===== src/rtl/anubis_key_sched_if.sv =====
// Handshake/bus bundle between the Anubis key-schedule sequencer and its
// surroundings (start/key load, external evolution datapath, round-key sink).
//   start, key_in       : schedule launch and cipher key K^0
//   evo_state/evo_result: current key state out, evolved state back (comb.)
//   rk_*                : valid/ready stream of evolved key states
//   busy, done          : status; done pulses once per finished schedule
// The master modport is the sequencer side, slave is the environment side.
interface anubis_key_sched_if;
  logic         start;
  logic [127:0] key_in;
  logic [127:0] evo_state;
  logic [127:0] evo_result;
  logic         rk_valid;
  logic         rk_ready;
  logic [127:0] rk_data;
  logic [3:0]   rk_index;
  logic         rk_last;
  logic         busy;
  logic         done;

  modport master (
    input  start, key_in, evo_result, rk_ready,
    output evo_state, rk_valid, rk_data, rk_index, rk_last, busy, done
  );

  modport slave (
    output start, key_in, evo_result, rk_ready,
    input  evo_state, rk_valid, rk_data, rk_index, rk_last, busy, done
  );
endinterface


===== src/rtl/anubis_key_sched_ctrl.sv =====
// Anubis 128-bit key evolution sequencer (N=4). Holds the single key-state
// register, drives it to an external gamma/pi/theta datapath, folds in the
// round constant and streams K^0..K^ROUNDS out over valid/ready.
// Ports:
//   clk, rst : rising-edge clock, synchronous active-high reset
//   bus      : anubis_key_sched_if.master (see interface file)
// ROUNDS must lie in 1..15; the round constant index is only 4 bits wide.
//
// state  | meaning
// IDLE   | waiting for start; busy low
// EMIT   | KS/idx presented on rk_data/rk_index with rk_valid high
// EVOLVE | KS <= evo_result ^ c^(idx+1), idx advances

// Round constants c^r for the 4-row key: row 0 holds S-box entries
// S[4(r-1)..4(r-1)+3], every other byte is zero. Round 0 has no constant.
module Round_Constants (
  input  logic [3:0]   round_counter,
  output logic [127:0] rc
);
  logic [31:0] row0;

  always_comb begin
    row0 = 32'h0;
    case (round_counter)
      4'd1:  row0 = 32'ha7d3e671;
      4'd2:  row0 = 32'hd0ac4d79;
      4'd3:  row0 = 32'h3ac991fc;
      4'd4:  row0 = 32'h1e4754bd;
      4'd5:  row0 = 32'h8ca57afb;
      4'd6:  row0 = 32'h63b8ddd4;
      4'd7:  row0 = 32'he5b3c5be;
      4'd8:  row0 = 32'ha9880ca2;
      4'd9:  row0 = 32'h39df29da;
      4'd10: row0 = 32'h2ba8cb4c;
      4'd11: row0 = 32'h4b22aa24;
      4'd12: row0 = 32'h4170a6f9;
      4'd13: row0 = 32'h5ae2b036;
      4'd14: row0 = 32'h7de433ff;
      4'd15: row0 = 32'h6020088b;
      default: row0 = 32'h0;
    endcase
  end

  assign rc = {row0, 96'h0};
endmodule

module anubis_key_sched_ctrl #(
  parameter int ROUNDS = 12
) (
  input  logic clk,
  input  logic rst,
  anubis_key_sched_if.master bus
);
  localparam logic [3:0] LAST_IDX = 4'(ROUNDS);

  typedef enum logic [1:0] {IDLE, EMIT, EVOLVE} state_t;

  state_t       state_q, state_d;
  logic [127:0] ks_q, ks_d;
  logic [3:0]   idx_q, idx_d;
  logic         done_q, done_d;
  logic [3:0]   rc_round;
  logic [127:0] rc;
  logic         valid;
  logic         last;

  // Constant for the round being produced; wraps naturally in 4 bits.
  assign rc_round = idx_q + 4'd1;

  Round_Constants u_round_constants (
    .round_counter(rc_round),
    .rc           (rc)
  );

  always_ff @(posedge clk) begin
    if (rst) begin
      state_q <= IDLE;
      ks_q    <= '0;
      idx_q   <= '0;
      done_q  <= 1'b0;
    end else begin
      state_q <= state_d;
      ks_q    <= ks_d;
      idx_q   <= idx_d;
      done_q  <= done_d;
    end
  end

  always_comb begin
    state_d = state_q;
    ks_d    = ks_q;
    idx_d   = idx_q;
    done_d  = 1'b0;
    valid   = 1'b0;
    last    = 1'b0;
    case (state_q)
      IDLE: begin
        if (bus.start) begin
          ks_d    = bus.key_in;
          idx_d   = 4'd0;
          state_d = EMIT;
        end
      end
      EMIT: begin
        valid = 1'b1;
        last  = (idx_q == LAST_IDX);
        if (bus.rk_ready) begin
          if (idx_q == LAST_IDX) begin
            state_d = IDLE;
            done_d  = 1'b1;
          end else begin
            state_d = EVOLVE;
          end
        end
      end
      EVOLVE: begin
        ks_d    = bus.evo_result ^ rc;
        idx_d   = idx_q + 4'd1;
        state_d = EMIT;
      end
      default: state_d = IDLE;
    endcase
  end

  assign bus.evo_state = ks_q;
  assign bus.rk_data   = ks_q;
  assign bus.rk_index  = idx_q;
  assign bus.rk_valid  = valid;
  assign bus.rk_last   = last;
  assign bus.busy      = (state_q != IDLE);
  assign bus.done      = done_q;
endmodule


===== src/flat_wrapper.sv =====
// flat-port wrapper written by rule: the top's interface ports become plain ports
module anubis_key_sched_ctrl_flat 
#(
  parameter int ROUNDS = 12
)
  (clk, rst, bus_start, bus_key_in, bus_evo_result, bus_rk_ready, bus_evo_state, bus_rk_valid, bus_rk_data, bus_rk_index, bus_rk_last, bus_busy, bus_done);
  anubis_key_sched_if bus_i ();
  input  logic clk;
  input  logic rst;
  input wire logic [$bits(bus_i.start)-1:0] bus_start;
  input wire logic [$bits(bus_i.key_in)-1:0] bus_key_in;
  input wire logic [$bits(bus_i.evo_result)-1:0] bus_evo_result;
  input wire logic [$bits(bus_i.rk_ready)-1:0] bus_rk_ready;
  output wire logic [$bits(bus_i.evo_state)-1:0] bus_evo_state;
  output wire logic [$bits(bus_i.rk_valid)-1:0] bus_rk_valid;
  output wire logic [$bits(bus_i.rk_data)-1:0] bus_rk_data;
  output wire logic [$bits(bus_i.rk_index)-1:0] bus_rk_index;
  output wire logic [$bits(bus_i.rk_last)-1:0] bus_rk_last;
  output wire logic [$bits(bus_i.busy)-1:0] bus_busy;
  output wire logic [$bits(bus_i.done)-1:0] bus_done;
  assign bus_i.start = bus_start;
  assign bus_i.key_in = bus_key_in;
  assign bus_i.evo_result = bus_evo_result;
  assign bus_i.rk_ready = bus_rk_ready;
  assign bus_evo_state = bus_i.evo_state;
  assign bus_rk_valid = bus_i.rk_valid;
  assign bus_rk_data = bus_i.rk_data;
  assign bus_rk_index = bus_i.rk_index;
  assign bus_rk_last = bus_i.rk_last;
  assign bus_busy = bus_i.busy;
  assign bus_done = bus_i.done;
  anubis_key_sched_ctrl #(.ROUNDS(ROUNDS)) u_core (.clk(clk), .rst(rst), .bus(bus_i));
endmodule

===== config.mk =====
export PLATFORM = asap7
export DESIGN_NAME = anubis_key_sched_ctrl_flat
export DESIGN_NICKNAME = d
export VERILOG_FILES = /design/src/rtl/anubis_key_sched_if.sv /design/src/rtl/anubis_key_sched_ctrl.sv /design/src/flat_wrapper.sv
export SDC_FILE = /design/constraint.sdc
export NUM_CORES = 1
export LEC_CHECK = 0
export BUFFER_PORTS_ARGS = -buffer_cell BUFx3_ASAP7_75t_R
export CORE_MARGIN = 2.5
export CORE_UTILIZATION = 49
export CORNER = TC
export CTS_BUF_LIST = BUFx16f_ASAP7_75t_R
export DETAILED_ROUTE_END_ITERATION = 10
export PLACE_DENSITY = 0.84
export SYNTH_ARGS = -nofsm -noshare
export SYNTH_HDL_FRONTEND = slang
export SYNTH_HIERARCHICAL = 1
export SYNTH_MINIMUM_KEEP_SIZE = 0
export SYNTH_SLANG_ARGS = --single-unit

===== constraint.sdc =====
# times in ps, capacitances in fF
create_clock -name clk -period 360 [get_ports clk]
set_input_delay 36 -clock clk [delete_from_list [all_inputs] [get_ports clk]]
set_output_delay 36 -clock clk [all_outputs]
set_load 2 [all_outputs]

# Word-level counts from Yosys, hierarchy flattened
# Memories as Yosys holds them, arrays and structs flattened.
# Cells that the tools add are included.
# Widths: inputs -> output; s select.
[op_classes]
n_addsub = 1
eq_ne = 5
muxes = 11
n_bitwise = 3
n_reduce_logical = 6
[op_table]
columns = ["cell", "n"]
rows = [
  ["$pmux 128 s2", 1],
  ["$mux 128", 1],
  ["$xor 128x128->128", 1],
  ["$pmux 4 s2", 1],
  ["$mux 2", 3],
  ["$pmux 2 s3", 1],
  ["$add 4x1->4 const B", 1],
  ["$eq 4x4->1 const B", 1],
  ["$mux 4", 1],
  ["$ne 2x2->1 const B", 2],
  ["$reduce_and 2->1", 2],
  ["$reduce_bool 2->1", 2],
  ["$mux 1", 3],
  ["$reduce_or 3->1", 1],
  ["$eq 2x1->1 const B", 1],
  ["$eq 2x2->1 const B", 1],
  ["$logic_not 2->1", 1],
  ["$not 1->1", 2],
]
[totals]
regBits = 135
mem_bits_ro = 512
in_bits = 260
out_inout_bits = 264
word_cells = 31
n_memories = 1
[mem_list]
columns = ["memory", "words", "word_bits", "read_ports", "rd_clocked_by_memory_dff", "write_ports", "line", "rtl"]
rows = [
  ["(name not given)", 16, 32, 1, 0, 0, "anubis_key_sched_ctrl.sv:24", "case (round_counter)"],
]

# Depth between registers and ports, before layout
# Gate-level depths: netlist of the first run.
[depth]
word_depth = 4
ltp_mapped = 10
depth_no_buf = 9

# Hierarchy
# Netlist of the first run, hierarchy kept.
[by_module_without_submodules]
columns = ["mod", "n_inst", "cells_per_inst", "area_per_inst_um2", "seq_area_each_um2"]
rows = [
  ["anubis_key_sched_ctrl", 1, 867, 116.655, 39.366],
  ["Round_Constants", 1, 207, 17.788, 0.000],
]

# Worst setup path before layout of the first run
# OpenSTA, ideal clock, no wires.
[synth_path]
path_type = "register -> register"
start = "register u_core.idx_q[0], in the netlist u_core/bus.rk_index[0]"
end = "register u_core.ks_q[96], in the netlist u_core/bus.evo_state[96]"
setup_ps = 20.1
t_arrival_ps = 322.5
t_required_ps = 339.9
slack_ps = 17.4
stages_incl_launch_ff = 10
path_buffers = 1
period_less_slack_ps = 342.6
path_cell_list = "DFFHQNx1 > OR2x2 > XNOR2x2 > BUFx3 > OR3x1 > NAND2x1 > OA21x2 > XNOR2x2 > AOI22x1 > OA211x2"
[synth_between]
elab_chain_cells = 4
[synth_lines]
columns = ["element", "line", "rtl"]
rows = [
  ["from (decl)", "anubis_key_sched_ctrl.sv:60", "logic [3:0] idx_q, idx_d;"],
  ["from (signal assigned)", "anubis_key_sched_ctrl.sv:84", "idx_q <= idx_d;"],
  ["$add 4x1->4", "anubis_key_sched_ctrl.sv:68", "assign rc_round = idx_q + 4'd1;"],
  ["net u_core.rc_round[2]", "anubis_key_sched_ctrl.sv:62", "logic [3:0] rc_round;"],
  ["$mem_v2 16x32", "--", ""],
  ["net u_core.rc[96]", "anubis_key_sched_ctrl.sv:63", "logic [127:0] rc;"],
  ["$xor 128x128->128", "anubis_key_sched_ctrl.sv:117", "ks_d = bus.evo_result ^ rc;"],
  ["$pmux 128 s2", "anubis_key_sched_ctrl.sv:96", "case (state_q)"],
  ["to (signal assigned)", "anubis_key_sched_ctrl.sv:83", "ks_q <= ks_d;"],
  ["to (decl)", "anubis_key_sched_ctrl.sv:59", "logic [127:0] ks_q, ks_d;"],
]
# The timed path passes the listed nets, and every way through them passes these cells.
# A chain may end at the register's enable or synchronous reset.

# Worst setup path after layout of the first run
[layout_path]
start = "register u_core.idx_q[0], in the netlist u_core/bus.rk_index[0]"
end = "register u_core.ks_q[106], in the netlist u_core/bus.evo_state[106]"
# Same word-level chain as after synthesis.

==> out/results.ini, run 1 <==
[status]
status = completed

[timing]
setup-violations-final = 0
fin_ws_ps = 7.72
hold_ws_ps = 4.68
layout_min_cycle_time_ps = 352
max_freq_mhz = 2840
worstMarginPinSlew_ps = 112
finClkSkew_ps = 7.07
final_max_slew_viol_count = 0
slew_headroom_pct = 65.1
hold_viol = 0
post-route-period-util_pct = 97.9

[power_and_ir_drop]
p_per_area_mw_per_mm2 = 9700
ir_worst_vdd_mv = 5.74
p_total_mw = 1.72
power_leakage_nw = 173

[worst_setup_path]
cp-end-kind = register
r2r-start = u_core/bus.rk_index[0]$_SDFFE_PP0P_
crit_type = reg2reg
startpoint_type = register
worst_ep_arrival_time_ps = 396
critPathLaunch = u_core/bus.rk_index[0]$_SDFFE_PP0P_
cp_max_fo = 11
cp.required_ps = 404

[yosys]
ys.flop_type = DFFHQNx1
synth-async-reset-ratio_pct = 0
yosysTopAreaCell = DFFHQNx1
ys_top_cells_by_area = DFFHQNx1 29%, XNOR2x2 16%, BUFx2 14%
synth.top_cell.area_share_pct = 29.3
synth.most_common_cell = BUFx2
yosys-top-cells-count = 261 x BUFx2, 140 x INVx1, 135 x DFFHQNx1, 135 x OA211x2, 130 x XNOR2x2
ys_seq_elements = 135
synth_area_sq_um = 134
synth_seq_area_share_pct = 29.3
yosys.cell_types.count = 33
yosysWarningCount = 34
syn_inst = 1074
avgSynthCellArea_sq_um = 0.125

[routing]
drtAntennaViolNets = 0
totalWireLength_mm = 4.73
drt_iter0_drc = 379
drcViolationCount = 0
wire_per_inst_um = 2.98
vias = 10900
firstDrtPassIters = 4
viasPerCell = 6.87

[placed_design]
dp_cells = 1548
gp_congestion = 0.566
dpl_worst_slack_ps = 0.956
io_buffers = 523
dp_hpwl_mm = 4.01

[floorplan]
die_w_um = 21.6
dieHeight_um = 21.6
start_util_pct = 50.2
ios = 524
dieArea_sq_um = 465
num_rows = 60
coreArea_sq_um = 268

[worst_hold_path]
min_path_type = in2reg
min-delay-start = bus_key_in[0]

[global_routing]
gr-total-overflow = 0
grt_util_all_layers_pct = 11.7
grt_start_max_net_pins = 56
grt_pass1_wl_mm = 6.55
grt_pass1_vias = 10400

[clock_tree]
cts_max_level = 4
clockRootBuffer = BUFx16f
cts.clk_slew.worst_paths_ps = 14
clkSinkCount = 135
cts_inserted_buffers = 17
cts_tree = built
insertion_delay_ps = 61
clockBufferDepth = 2

[job]
maxCapViolations = 0

[finish]
finalNetCount = 1713
fillers = 1446
antenna_cells = 0
syn_to_final_growth_pct = 32.1
drive_gt1_share_pct = 61.6
final_cell_count_no_fill = 1586

-- layer usage --
layer / GRT usage, % / wire length (um) / vias to the layer above
M7: 0 / 0 / -
M6: 0 / 0 / 0
M5: 9.02 / 664 / 2
M4: 8.90 / 748 / 365
M3: 20.7 / 1950 / 913
M2: 19.8 / 1370 / 5523
M1: - / - / 4089
-- critical path, stage by stage (launching register included) --
cell and delay, ps:
DFFHQNx1 66, OR3x1 37, XNOR2x2 45, BUFx3 30, OR3x1 28, AO21x1 22
AND3x1 29, XNOR2x2 38, AOI22x1 13, OA211x2 28
-- per-stage QoR --
stage / util [%] / setup TNS [ps] / area (sq um)
5_1_grt: 66.3 / -1.28 / 178
3_3_place_gp: 63.0 / 0 / 169
4_1_cts: 66.2 / 0 / 177
3_5_place_dp: 63.0 / 0 / 169
2_1_floorplan: - / 0 / 139
6_report: 66.3 / 0 / 178
-- power by group --
group          internal (mW)  switching [mW]  leakage, nW  total (mW)
logic                  0.285           0.225          130       0.510
registers              0.501          0.0317         30.6       0.532
clock network          0.447           0.232         12.7       0.679
total                   1.23           0.489          173        1.72
-- kinds of logic (layout without fill, tap and decap cells) --
logic type      count (synthesis)  in the layout  synth area share (%)
compound gates                314            314                  29.7
xor+xnor                      131            131                  15.6
fa+ha+maj                       2              2                 0.195
buf+inv                       435            732                  21.5
flops                         135            135                  29.3
other cells                     1             96                0.0325
simple gates                   56             56                  3.70
-- worst paths after layout --
kind	end	slack, ps	cells past startpoint
worst min-delay path	u_core/bus.evo_state[0]$_SDFFE_PP0P_	5	2
worst max register to register	u_core/bus.evo_state[106]$_SDFFE_PP0P_	8	9
worst min register to register	u_core/state_q[1]$_SDFFE_PP0P_	84	2
worst max-delay path	u_core/bus.evo_state[106]$_SDFFE_PP0P_	8	9
-- cell usage in the layout (no fill, tap or decap), types with 14 or more instances in the layout --
cell and count:
INVx1 140, BUFx3 538, DFFHQNx1 135, AO21x1 17, BUFx6f 14, TIELOx1 96, OA211x2 135, AND2x2 18
XNOR2x2 130, BUFx16f 23, OA21x2 15, AOI22x1 128
-- flip-flops by register name (all words and copies together), names as in the netlist --
signal and flops:
u_core/bus.done 1, u_core/bus.rk_index 4, u_core/bus.evo_state 128, u_core/state_q 2
-- area by class of cell --
class	instances	area, sq um	area share (%)
flip-flops and latches	135	39.4	22.2
well taps	120	3.50	1.97
clock inverters	9	0.977	0.550
clock buffers	23	7.38	4.16
tie cells	96	4.20	2.36
multi-input cells	503	66.2	37.3
inverters	143	6.34	3.57
repair buffers	557	49.6	27.9
-- repair_timing --
| item | 4_1_cts | 5_1_grt |
|---|---|---|
| setup buffers | 0 | 2 |
| setup endpoints to repair | 1 | 10 |
| endpoints found under the hold margin | 3 | 0 |
| hold buffers | 4 | 0 |
| resized for setup | 1 | 5 |
Power figures use the tool's default switching activity.
==> run 2: changes to the inputs <==
CELL_PAD_IN_SITES_DETAIL_PLACEMENT = 1   (was not set)
CELL_PAD_IN_SITES_GLOBAL_PLACEMENT = 1   (was not set)
CORE_UTILIZATION = 36   (was 49)
clock period = 335 ps   (was 360 ps; I/O delays follow)
==> out/results.ini, run 2 (synthesis results as in run 1) <==
[status]
status = finished, violations left
violations = negative setup slack

[clock_tree]
cts_tree = built
clkSinkCount = 135  ; unchanged
clockBufferDepth = 2  ; unchanged
clockRootBuffer = BUFx16f
insertion_delay_ps = 60  ; about the same
cts_inserted_buffers = 17  ; unchanged
cts.clk_slew.worst_paths_ps = 12  ; about the same
cts_max_level = 4  ; unchanged

[timing]
hold_viol = 0  ; unchanged
setup-violations-final = 22  ; +22
post-route-period-util_pct = 104  ; +6.0 points
final_max_slew_viol_count = 0  ; unchanged
worstMarginPinSlew_ps = 185  ; +73.1 ps
fin_ws_ps = -12.9  ; -20.6 ps
grt_setup_unrepaired = yes
layout_min_cycle_time_ps = 348  ; -4.36 ps
finClkSkew_ps = 5.76  ; -1.32 ps
slew_headroom_pct = 42.3  ; -23 points
max_freq_mhz = 2870  ; +1.3%

[worst_setup_path]
rr_endpoint = u_core/bus.evo_state[108]$_SDFFE_PP0P_
crit_type = reg2reg
setup.worst_path.end = u_core/bus.evo_state[108]$_SDFFE_PP0P_
cp.required_ps = 387  ; -17 ps
critPathLaunch = u_core/bus.rk_index[0]$_SDFFE_PP0P_
r2r_slack_ps = -13  ; -21 ps
worst_ep_arrival_time_ps = 400  ; +4 ps
cp-end-kind = register
r2r_cells = 9  ; unchanged
cp_max_fo = 14  ; +3
r2r-start = u_core/bus.rk_index[0]$_SDFFE_PP0P_
startpoint_type = register

[floorplan]
coreArea_sq_um = 364  ; +36%
start_util_pct = 36.9  ; -13 points
die_w_um = 24.3  ; +13%
dieHeight_um = 24.3  ; +13%
num_rows = 70  ; +17%
dieArea_sq_um = 592  ; +27%
ios = 524  ; unchanged

[global_routing]
m3_usage_pct = 19.4  ; -1.3 points
grt_pass1_vias = 11700  ; +13%
grtUsagem2_pct = 17.2  ; -2.6 points
grt.busiest_layer = M3
grt_util_all_layers_pct = 10.3  ; -1.3 points
grt_start_max_net_pins = 85  ; +52%
gr-total-overflow = 0  ; unchanged
gr-usage-m4_pct = 7.10  ; -1.8 points
grt_pass1_wl_mm = 7.40  ; +13%

[finish]
antenna_cells = 0  ; unchanged
finalNetCount = 1825  ; +6.5%
regArea_sq_um = 39.4  ; about the same
fin_area_sq_um = 186  ; +5.0%
final_cell_mix = 562 x BUFx3, 138 x INVx1, 135 x OA211x2
layout_commonest_cell = BUFx3
drive_gt1_share_pct = 64.6  ; +3.0 points
fin_util_pct = 51.2  ; -15 points
final_cell_count_no_fill = 1718  ; +8.3%
multi_input_area_sq_um = 66.6  ; +0.57%
largest_reg_flops = 128  ; unchanged
fillers = 2590  ; +79%
syn_to_final_growth_pct = 38.7

[placed_design]
dp_cells = 1591  ; +2.8%
dpl_cell_area_sq_um = 172  ; +1.9%
dpl_worst_slack_ps = -12.8  ; -13.8 ps
io_buffers = 523  ; unchanged
dp_hpwl_mm = 4.23  ; +5.7%
gp_congestion = 0.582  ; +2.9%

[routing]
m2_length_mm = 1.57  ; +14%
drt_iter0_drc = 204  ; -46%
wl_m4_um = 754  ; +0.80%
firstDrtPassIters = 4  ; unchanged
m3_length_mm = 2.27  ; +16%
vias = 11700  ; +7.1%
totalWireLength_mm = 5.26  ; +11%
drtAntennaViolNets = 0  ; unchanged
drcViolationCount = 0  ; unchanged
wire_per_inst_um = 3.06  ; +2.5%
viasPerCell = 6.79  ; -1.2%

[power_and_ir_drop]
power_frac_comb_pct = 31.9  ; +2.3 points
p_sw_share_pct = 29.2  ; +0.83 points
p_per_area_mw_per_mm2 = 9700  ; about the same
power_frac_clock_pct = 36.4  ; -3.0 points
ir_worst_vdd_mv = 4.38  ; -24%
intPower_mw = 1.28  ; +3.8%
power_leakage_nw = 185  ; +6.5%
p_sw_mw = 0.529  ; +8.2%
pwr-share-seq_pct = 31.7  ; +0.8 points

[worst_hold_path]
min_path_type = in2reg

[job]
maxCapViolations = 0  ; unchanged

-- run 2: cell type report --
| type | instances | area share, % |
|---|---|---|
| Multi-Input combinational cell | 503 | 35.7 |
| Timing Repair Buffer | 669 | 31.4 |
| Tie cell | 96 | 2.25 |
| Clock buffer | 20 | 3.44 |
| Inverter | 143 | 3.39 |
| Clock inverter | 12 | 0.454 |
| Tap cell | 140 | 2.19 |
| Sequential cell | 135 | 21.1 |
-- run 2: how the worst min path moves through the flow --
stage,startpoint,endpoint,cells after the start
6_report,bus_key_in[106],u_core/bus.evo_state[106]$_SDFFE_PP0P_,2
5_1_grt,bus_key_in[24],u_core/bus.evo_state[24]$_SDFFE_PP0P_,2
4_1_cts,bus_key_in[102],u_core/bus.evo_state[102]$_SDFFE_PP0P_,2
3_5_place_dp,rst,u_core/state_q[0]$_SDFFE_PP0P_,2
3_3_place_gp,rst,u_core/state_q[0]$_SDFFE_PP0P_,2
2_1_floorplan,rst,u_core/state_q[0]$_SDFFE_PP0P_,1
-- run 2: power by group through the flow --
stage                     Clock (mW)  Combinational, mW  Sequential [mW]
after floorplan                    0              0.379            0.579
after global placement             0              0.553            0.583
after detailed placement           0              0.558            0.584
after CTS                      0.662              0.581            0.573
after global routing           0.679              0.605            0.575
final                          0.658              0.578            0.573
-- run 2: repair_timing --
action / in CTS / in global routing
setup buffers: 3 / 0
cloned: 0 / 0
resized for setup: 9 / 0
hold buffers: 92 / 0
endpoints found under the hold margin: 91 / 0
pin swaps: 6 / 2
endpoints found under the setup margin: 23 / 27
-- run 2: per-stage QoR --
stage / hold slack (ps) / total power, mW / setup TNS, ps
after floorplan: 28.2 / 0.958 / -11.3
after global placement: 46.0 / 1.14 / -32.7
after detailed placement: 46.4 / 1.14 / -129
after CTS: 0.0336 / 1.82 / -57.6
after global routing: 1.16 / 1.86 / -267
final: 4.08 / 1.81 / -126
-- run 2: layer usage --
metal / vias up / share of wire (%)
M1: 4313 / -
M2: 6067 / 30
M3: 918 / 43
M7: - / 0
M5: 0 / 13
M6: 0 / 0
M4: 362 / 14
-- run 2: critical path, cell delays in order (launching register included) --
cell and delay, ps:
DFFHQNx2 66, BUFx4f 31, XOR2x2 36, BUFx6f 26
AND2x2 31, AO32x1 35, AO21x1 26, XNOR2x2 32
AOI22x1 11, OA211x2 40
